`config.mk`:
```
export PLATFORM = ihp-sg13g2
export DESIGN_NAME = serial2parallel
export DESIGN_NICKNAME = d
export VERILOG_FILES = /design/src/rtl/serial2parallel_pkg.sv /design/src/rtl/s2p_bit_counter.sv /design/src/rtl/serial2parallel.sv
export SDC_FILE = /design/constraint.sdc
export NUM_CORES = 1
export LEC_CHECK = 0
export ABC_CLOCK_PERIOD_IN_PS = 1100
export BUFFER_PORTS_ARGS = -buffer_cell sg13g2_buf_4
export CAP_MARGIN = 20
export CORE_AREA = 20 20 83 86
export CTS_BUF_LIST = sg13g2_buf_8
export DETAILED_ROUTE_END_ITERATION = 10
export DIE_AREA = 0 0 103 106
export PLACE_DENSITY = 0.75
export SLEW_MARGIN = 5
export SYNTH_ARGS = -nofsm -noshare
export SYNTH_HDL_FRONTEND = slang
export SYNTH_SLANG_ARGS = --single-unit
```
`constraint.sdc`:
```
create_clock -name clk -period 1.1 [get_ports clk]
set_input_delay 0.22 -clock clk [delete_from_list [all_inputs] [get_ports clk]]
set_output_delay 0.22 -clock clk [all_outputs]
set_load 0.01 [all_outputs]
```
`src/rtl/serial2parallel_pkg.sv`:
```
// Shared definitions for the serial-to-parallel converter: FSM states and default word width.
package serial2parallel_pkg;

  localparam int unsigned DefaultDataW = 8;

  typedef enum logic {
    StIdle,
    StShift
  } s2p_state_e;

endpackage

```
`src/rtl/s2p_bit_counter.sv`:
```
// Bit position counter for one serial frame: load to 1 on frame start, increment per captured bit.
module s2p_bit_counter
  import serial2parallel_pkg::*;
#(
  parameter int unsigned DATA_W = DefaultDataW,
  parameter int unsigned CNT_W  = $clog2(DATA_W) + 1
) (
  input  logic             clk,
  input  logic             rst_n,
  input  logic             load,
  input  logic             inc,
  output logic [CNT_W-1:0] count,
  output logic             last
);

  logic [CNT_W-1:0] count_q;

  always_ff @(posedge clk or negedge rst_n) begin
    if (!rst_n) begin
      count_q <= '0;
    end else if (load) begin
      count_q <= CNT_W'(1);
    end else if (inc) begin
      count_q <= count_q + CNT_W'(1);
    end
  end

  assign count = count_q;
  // Terminal count: the next captured bit is the final bit of the frame.
  assign last  = (count_q == CNT_W'(DATA_W - 1));

endmodule

```
`src/rtl/serial2parallel.sv`:
```
// LSB-first serial-to-parallel converter; a updates and end_conversion pulses once per full frame.
module serial2parallel
  import serial2parallel_pkg::*;
#(
  parameter int unsigned DATA_W = DefaultDataW
) (
  input  logic              clk,
  input  logic              rst_n,
  input  logic              serial_start,
  input  logic              d,
  output logic              end_conversion,
  output logic [DATA_W-1:0] a
);

  localparam int unsigned CntW = $clog2(DATA_W) + 1;

  s2p_state_e       state_q, state_d;
  logic [DATA_W-1:0] shift_q, shift_d;
  logic [DATA_W-1:0] a_q, a_d;
  logic              eoc_q, eoc_d;
  logic              cnt_load, cnt_inc, cnt_last;
  logic [CntW-1:0]   cnt;

  s2p_bit_counter #(
    .DATA_W (DATA_W),
    .CNT_W  (CntW)
  ) u_bit_counter (
    .clk   (clk),
    .rst_n (rst_n),
    .load  (cnt_load),
    .inc   (cnt_inc),
    .count (cnt),
    .last  (cnt_last)
  );

  always_comb begin
    state_d  = state_q;
    shift_d  = shift_q;
    a_d      = a_q;
    eoc_d    = 1'b0;
    cnt_load = 1'b0;
    cnt_inc  = 1'b0;
    unique case (state_q)
      StIdle: begin
        if (serial_start) begin
          shift_d  = DATA_W'(d);
          cnt_load = 1'b1;
          state_d  = StShift;
        end
      end
      StShift: begin
        // Upper bits were cleared at frame start, so OR-ing places d at bit[cnt].
        shift_d = shift_q | (DATA_W'(d) << cnt);
        cnt_inc = 1'b1;
        if (cnt_last) begin
          a_d     = shift_d;
          eoc_d   = 1'b1;
          state_d = StIdle;
        end
      end
      default: state_d = StIdle;
    endcase
  end

  always_ff @(posedge clk or negedge rst_n) begin
    if (!rst_n) begin
      state_q <= StIdle;
      shift_q <= '0;
      a_q     <= '0;
      eoc_q   <= 1'b0;
    end else begin
      state_q <= state_d;
      shift_q <= shift_d;
      a_q     <= a_d;
      eoc_q   <= eoc_d;
    end
  end

  assign a              = a_q;
  assign end_conversion = eoc_q;

endmodule

```
# After elaboration in Yosys (flattened, before gate mapping)
# Index checks and enable logic that the tools add are counted.
# classes
muxes	11
n_shift	1
reduce_logical	2
n_addsub	1
n_bitwise	2
n_eq_ne	2
# ops
op	count
case mux 8 bit (2 select lines)	1
two-way mux 4 bit	2
two-way mux 8 bit	1
bitwise OR 8 bit	1
left shift 1 x 4 -> 8 bit	1
two-way mux 1 bit	6
adder 4 x 1 -> 4 bit (second input constant)	1
== test 4 x 3 -> 1 bit (second input constant)	1
!= test 2 bit (second input constant)	1
case mux 1 bit (2 select lines)	1
AND reduction 2 bit	1
nonzero test 2 bit	1
inverter 1 bit	1
# word_totals
out_inout_bits	9
regBits	22
wordCells	24

# Longest topological paths before layout
# Gate-level depths: netlist of run 1.
# logic_depth
depth_word	3
depth_mapped	5
ltp_nobuf	3

# Hierarchy
# Synthesis of run 1 repeated with hierarchy kept, for this count alone.
# unflattened
cells_unflattened	103
hier_area_um2	1825.0
# by_module_without_submodules
module	cells_each	area_per_inst_um2	instances
serial2parallel	86	1496.6	1
s2p_bit_counter	17	328.4	1

# Worst setup path before layout of run 1
# OpenSTA, ideal clock, no wires.
# synth_timing
kind	register to register
startpoint	register u_bit_counter.count_q[0], in the netlist u_bit_counter.count[0]
endpoint	register a_q[1], in the netlist a[1]
required_ps	978
path_stages_with_launch	5
setup_time_ps	122
slack_ps	246
arrival_ps	732
n_path_buf	1
cell_sequence	dfrbpq_1 > nand3_1 > nor3_2 > buf_8 > mux2_1
# synth_between
elab_chain_cells	2
# synth_lines
element	line	source
start, declared	s2p_bit_counter.sv:16	logic [CNT_W-1:0] count_q;
start signal, assigned	s2p_bit_counter.sv:24	count_q <= count_q + CNT_W'(1);
== test 4 x 3 -> 1 bit or left shift 1 x 4 -> 8 bit (tied branches)	s2p_bit_counter.sv:30, serial2parallel.sv:53	
AND reduction 2 bit (no line) or bitwise OR 8 bit (tied branches)	-	
end signal, assigned	serial2parallel.sv:69	a_q <= '0;
end signal, assigned	serial2parallel.sv:74	a_q <= a_d;
end, declared	serial2parallel.sv:19	logic [DATA_W-1:0] a_q, a_d;
# Several ways; a longest one is shown, not always the timed one.
# A chain may end at the register's enable or synchronous reset.

# Final worst setup path of run 1
# layout_timing
startpoint	register u_bit_counter.count_q[1], in the netlist u_bit_counter.count[1]
endpoint	register a_q[5], in the netlist a[5]
# The elaborated chain is that of the path after synthesis.

==> impl_metrics.csv, run 1 <==
group,metric,value,unit
timing,rsz0062_at_grt,"false",
detailed_routing,routed_wl,2536,um
timing,drv_slew,0,
finish,final_common_cell,"dfrbpq_1",
synthesis,ys_ff_latch,22,
floorplanning,row_count,16,
clock_network,cts_tree,"done",
floorplanning,fp.dieH,106,um
timing,min_period,1014,ps
detailed_routing,drc_errors,0,
placed_design,dp_slack,83.72,ps
timing,fanout_violations,0,
global_route,grt_remaining_overflow,0,
min_path,hold_path.class,"in2async",
clock_network,root_buffer,"buf_8",
floorplanning,initial_core_util,45.48,%
outcome,status,"completed",
placed_design,portBuffers,12,
floorplanning,nWellTaps,0,
detailed_routing,wl_per_cell,24.38,um
power_and_ir_drop,peakVddDrop,9722,uV
worst_setup_path,critical_path.endpoint_type,"flop",
synthesis,yosysWarnings,1,
worst_setup_path,arrival,1030,ps
timing,final-setup-viol-count,0,
job,cap_violations,0,
global_route,grt_pass1_wl,4233,um
clock_network,clk_latency,140,ps
clock_network,clockBufferDepth,2,
finish,multi_input_area,560.7,um2
finish,nets,108,
global_route,grt_pass1_vias,664,
floorplanning,die_width,103,um
placed_design,dpl.hpwl,1968,um
worst_setup_path,critPathLaunchType,"flop",
worst_setup_path,worstPathRequired,1120,ps
detailed_routing,num_vias,651,
timing,finalHoldWorstSlack,273.2,ps
finish,area_growth,17.55,%
synthesis,syn_inst,81,
clock_network,cts-buffers-inserted,5,
finish,num-fill-cells,206,
timing,slew_headroom,91.78,%
worst_setup_path,worst-setup-path-type,"reg2reg",
placed_design,gp_congestion,0.4579,
synthesis,syn_avg_cell_area,21.19,um2
clock_network,clkSinkCount,22,
floorplanning,ioPinCount,13,
placed_design,post_dp_cell_area,1887,um2
detailed_routing,drt_first_pass_iters,4,
global_route,grt_usage,3.709,%
synthesis,synth-seq-area-share,62.79,%
timing,fin_crit_sh,92.15,%
clock_network,hold_buffers,0,
floorplanning,die_area,10920,um2
timing,worst_slack,86.34,ps
power_and_ir_drop,power_density,1476,nW/um2
finish,drive_gt1_share,20.19,%
global_route,grt_max_degree,9,
worst_setup_path,r2r_slack,90,ps
synthesis,synth_cell_types,20,
worst_setup_path,crit_path_max_fanout,7,
finish,fin_util,53.46,%
detailed_routing,ant_nets,0,
finish,seq_area,1078,um2
power_and_ir_drop,power,2.978,mW
synthesis,synth_nets,85,
power_and_ir_drop,power.leakage,123.0,nW
timing,max_freq,986.5,MHz
placed_design,placedCellCount,97,
timing,setup_tns,0,ps
clock_network,clkTransAtPathRegs,30,ps
finish,layout_common_cells,"dfrbpq_1, o21ai_1, buf_4",
floorplanning,core_area,3774,um2
timing,skew,1.678,ps
finish,diodes,0,
detailed_routing,routed_via_density,6.260,
timing,hold_viol_final,0,
timing,tightest_slew,206.1,ps
clock_network,htree_levels,2,
detailed_routing,drt_iter0_drc,110,
global_route,antenna_found_initial,0,
synthesis,syn-cell-area,1716,um2
finish,final_area,2018,um2
finish,stdcell_count,104,
## state kept, by name (all words and copies together), names as in the netlist
signal,count
end_conversion,1
a,8
u_bit_counter.count,4
state_q,1
shift_q,8
## synthesized netlist by cell type
| library cell | count | area share [%] |
|---|---|---|
| dfrbpq_1 | 22 | 63 |
| o21ai_1 | 18 | 9.5 |
| mux2_1 | 7 | 7.4 |
| nand2_1 | 6 | 2.5 |
| nand3_1 | 6 | 3.2 |
| nor2_1 | 3 | 1.3 |
| a21oi_1 | 2 | 1.1 |
| buf_1 | 2 | 0.85 |
| buf_8 | 2 | 2.7 |
| nand3b_1 | 2 | 1.5 |
| nor2b_1 | 2 | 1.1 |
| a22oi_1 | 1 | 0.63 |
| inv_1 | 1 | 0.32 |
| inv_4 | 1 | 0.63 |
| mux2_2 | 1 | 1.2 |
| nand2b_1 | 1 | 0.53 |
| nor3_1 | 1 | 0.53 |
| nor3_2 | 1 | 0.95 |
| or2_1 | 1 | 0.53 |
| xor2_1 | 1 | 0.85 |
## critical path, cell delays in order, from the launching register on
cell and delay, ps:
dfrbpq_1 250, nand3_1 150, nor3_2 140, buf_1 170, mux2_1 190
## path summary, 6_finish.rpt
path                                               startpoint                     end  depth (start not counted)
hold / removal                                          rst_n        a[5]$_DFFE_PN0P_                          1
max in group asynchronous                               rst_n        a[7]$_DFFE_PN0P_                          2
min in group clk                       shift_q[3]$_DFFE_PN0P_  shift_q[3]$_DFFE_PN0P_                          2
hold reg to reg                        shift_q[3]$_DFFE_PN0P_  shift_q[3]$_DFFE_PN0P_                          2
setup / recovery           u_bit_counter.count[1]$_DFFE_PN0P_        a[5]$_DFFE_PN0P_                          4
setup reg to reg           u_bit_counter.count[1]$_DFFE_PN0P_        a[5]$_DFFE_PN0P_                          4
## what timing repair did
action,CTS,global route
resized for setup,0,1
setup buffers,0,0
hold endpoints to repair,0,0
setup endpoints to repair,0,5
## layout make-up
cell class	instances	area share (%)
Clock buffer	5	5.845
Inverter	2	0.8094
Multi-Input combinational cell	53	27.79
Sequential cell	22	53.42
Clock inverter	2	0.5396
Timing Repair Buffer	20	11.60
## power by group
group          switching (mW)  internal, mW
clock                   0.190         0.340
sequential              0.172          1.58
combinational           0.324         0.376
total                   0.686          2.29
## cell families (layout without fill, tap and decap cells)
family	after synthesis	count (layout)	synth area share, %
simple gates	23	23	12.05
flops	22	22	62.79
compound gates	21	21	11.20
mux	8	8	8.563
buf+inv	6	29	4.546
xor+xnor	1	1	0.8457
## per-layer routing
| layer | vias to the layer above | global-route usage (%) | wire [um] |
|---|---|---|---|
| Metal1 | 348 | - | - |
| Metal2 | 289 | 10.16 | 1406 |
| Metal3 | 14 | 5.398 | 1070 |
| Metal4 | 0 | 0 | 59 |
| Metal5 | - | 0 | 0 |
(Power assumes the default switching activity.)
==> run 2, diff against run 1 <==
Settings changed: BUFFER_PORTS_ARGS -buffer_cell sg13g2_buf_4 to unset, DONT_BUFFER_PORTS set to 1, PLACE_DENSITY 0.75 to 0.71.
==> run 2 against run 1 <==
Sequential power about the same. Clock-buffer cell count unchanged. Register-to-register slack improved by 20 ps. Global-route usage decreased by 0.33 points.
==> impl_metrics.csv, run 2 (synthesized netlist as in run 1, its figures left out) <==
group,metric,value,unit
timing,skew,1.193,ps
floorplanning,die_area,10920,um2
worst_setup_path,arrival,1020,ps
detailed_routing,routed_via_density,6.511,
finish,diodes,0,
timing,drv_slew,0,
worst_setup_path,critPathLaunchType,"flop",
floorplanning,nWellTaps,0,
clock_network,htree_levels,2,
worst_setup_path,r2r-end,"a[5]$_DFFE_PN0P_",
placed_design,gp_congestion,0.4539,
clock_network,clk_latency,140,ps
floorplanning,initial_core_util,45.48,%
worst_setup_path,timing.rr.start,"u_bit_counter.count[1]$_DFFE_PN0P_",
global_route,grt_max_degree,23,
detailed_routing,ant_nets,0,
clock_network,clockBufferDepth,2,
worst_setup_path,critPathSlowestCell,"dfrbpq_1",
timing,min_period,997.4,ps
detailed_routing,wl_per_cell,25.70,um
outcome,status,"completed",
worst_setup_path,slowest_delay,240,ps
job,cap_violations,0,
global_route,grt_pass1_wl,3830,um
placed_design,post_dp_cell_area,1698,um2
clock_network,clkTransAtPathRegs,30,ps
timing,finalHoldWorstSlack,176.9,ps
timing,hold_viol_final,0,
clock_network,root_buffer,"buf_8",
finish,layout_common_cells,"dfrbpq_1, o21ai_1, mux2_1",
worst_setup_path,reg2reg_depth,4,
timing,tightest_slew,183.1,ps
detailed_routing,wl_metal3,1059,um
finish,stdcell_count,90,
finish,nets,94,
finish,area_growth,6.554,%
detailed_routing,drt_first_pass_iters,4,
timing,fanout_violations,0,
clock_network,cts-buffers-inserted,5,
power_and_ir_drop,power_density,1537,nW/um2
floorplanning,row_count,16,
power_and_ir_drop,peakVddDrop,7516,uV
worst_setup_path,critical_path.endpoint_type,"flop",
finish,fin_util,48.46,%
finish,final_area,1829,um2
timing,max_freq,1003,MHz
finish,final_common_cell,"dfrbpq_1",
finish,drive_gt1_share,10.00,%
global_route,grt_pass1_vias,601,
floorplanning,die_width,103,um
detailed_routing,drt_iter0_drc,69,
clock_network,cts_tree,"done",
detailed_routing,num_vias,586,
worst_setup_path,crit_start,"u_bit_counter.count[1]$_DFFE_PN0P_",
worst_setup_path,cp_cell_sequence,"nand3_1, nor3_2, buf_1, mux2_1",
placed_design,dpl.hpwl,1729,um
worst_setup_path,r2r_slack,100,ps
worst_setup_path,worstSetupEndpoint,"a[5]$_DFFE_PN0P_",
timing,fin_crit_sh,90.67,%
floorplanning,ioPinCount,13,
timing,final-setup-viol-count,0,
global_route,antenna_found_initial,0,
worst_setup_path,worst-setup-path-type,"reg2reg",
floorplanning,fp.dieH,106,um
clock_network,clkSinkCount,22,
worst_setup_path,crit_path_max_fanout,7,
placed_design,placedCellCount,83,
global_route,grt_remaining_overflow,0,
placed_design,portBuffers,0,
timing,setup_tns,0,ps
detailed_routing,routed_wl,2313,um
worst_setup_path,worstPathRequired,1120,ps
timing,rsz0062_at_grt,"false",
detailed_routing,metal2Wirelength,1231,um
detailed_routing,wl_metal4,22,um
power_and_ir_drop,power.leakage,133.7,nW
timing,slew_headroom,92.70,%
detailed_routing,drc_errors,0,
floorplanning,core_area,3774,um2
global_route,grt_usage,3.381,%
min_path,hold_path.class,"in2async",
==> run 2: cell count changes in the layout (fill, tap and decap cells not counted), sizes merged <==
cell | before | now
buf | 25 | 11
==> run 2: worst max-delay path: cells and delay by family (launching register included) <==
family | cells | cell delay (ps)
simple gates | 2 | 290
flops | 1 | 240
mux | 1 | 180
buf+inv | 1 | 160
==> run 2: area by class of cell <==
| type | instances | area, um2 |
|---|---|---|
| Fill cell | 204 | 1945 |
| Sequential cell | 22 | 1078 |
| Multi-Input combinational cell | 53 | 560.7 |
| Clock buffer | 5 | 117.9 |
| Timing Repair Buffer | 6 | 45.36 |
| Inverter | 2 | 16.33 |
| Clock inverter | 2 | 10.89 |
==> run 2: where the power goes <==
part,internal (mW),total (mW),switching [mW]
clock network,0.340,0.529,0.189
logic,0.255,0.517,0.262
registers,1.58,1.76,0.187
total,2.17,2.81,0.638
==> run 2: worst min-delay path by stage <==
stage / start / to / depth (start not counted)
floorplan: shift_q[7]$_DFFE_PN0P_ / shift_q[7]$_DFFE_PN0P_ / 2
global placement: shift_q[3]$_DFFE_PN0P_ / shift_q[3]$_DFFE_PN0P_ / 2
detailed placement: shift_q[7]$_DFFE_PN0P_ / shift_q[7]$_DFFE_PN0P_ / 2
CTS: rst_n / u_bit_counter.count[1]$_DFFE_PN0P_ / 0
global route: rst_n / u_bit_counter.count[1]$_DFFE_PN0P_ / 0
finish: rst_n / u_bit_counter.count[1]$_DFFE_PN0P_ / 0
==> run 2: layer usage <==
| layer | part of all wire, % | vias to the layer above | GRT usage, % |
|---|---|---|---|
| Metal5 | 0 | - | 0 |
| Metal4 | 0.95 | 0 | 0 |
| Metal3 | 46 | 2 | 5.365 |
| Metal2 | 53 | 264 | 8.644 |
| Metal1 | - | 320 | - |
==> run 2: what timing repair did <==
item,CTS,global route
setup buffers,0,0
resized for setup,0,1
setup endpoints to repair,0,5
hold buffers,0,0
==> run 2: per-stage QoR <==
stage | worst slack, ps | total power [mW]
2_1_floorplan | 246.0 | 2.195
3_3_place_gp | 123.2 | 2.276
3_5_place_dp | 84.94 | 2.296
4_1_cts | 75.61 | 2.832
5_1_grt | 20.50 | 2.959
6_report | 102.6 | 2.810
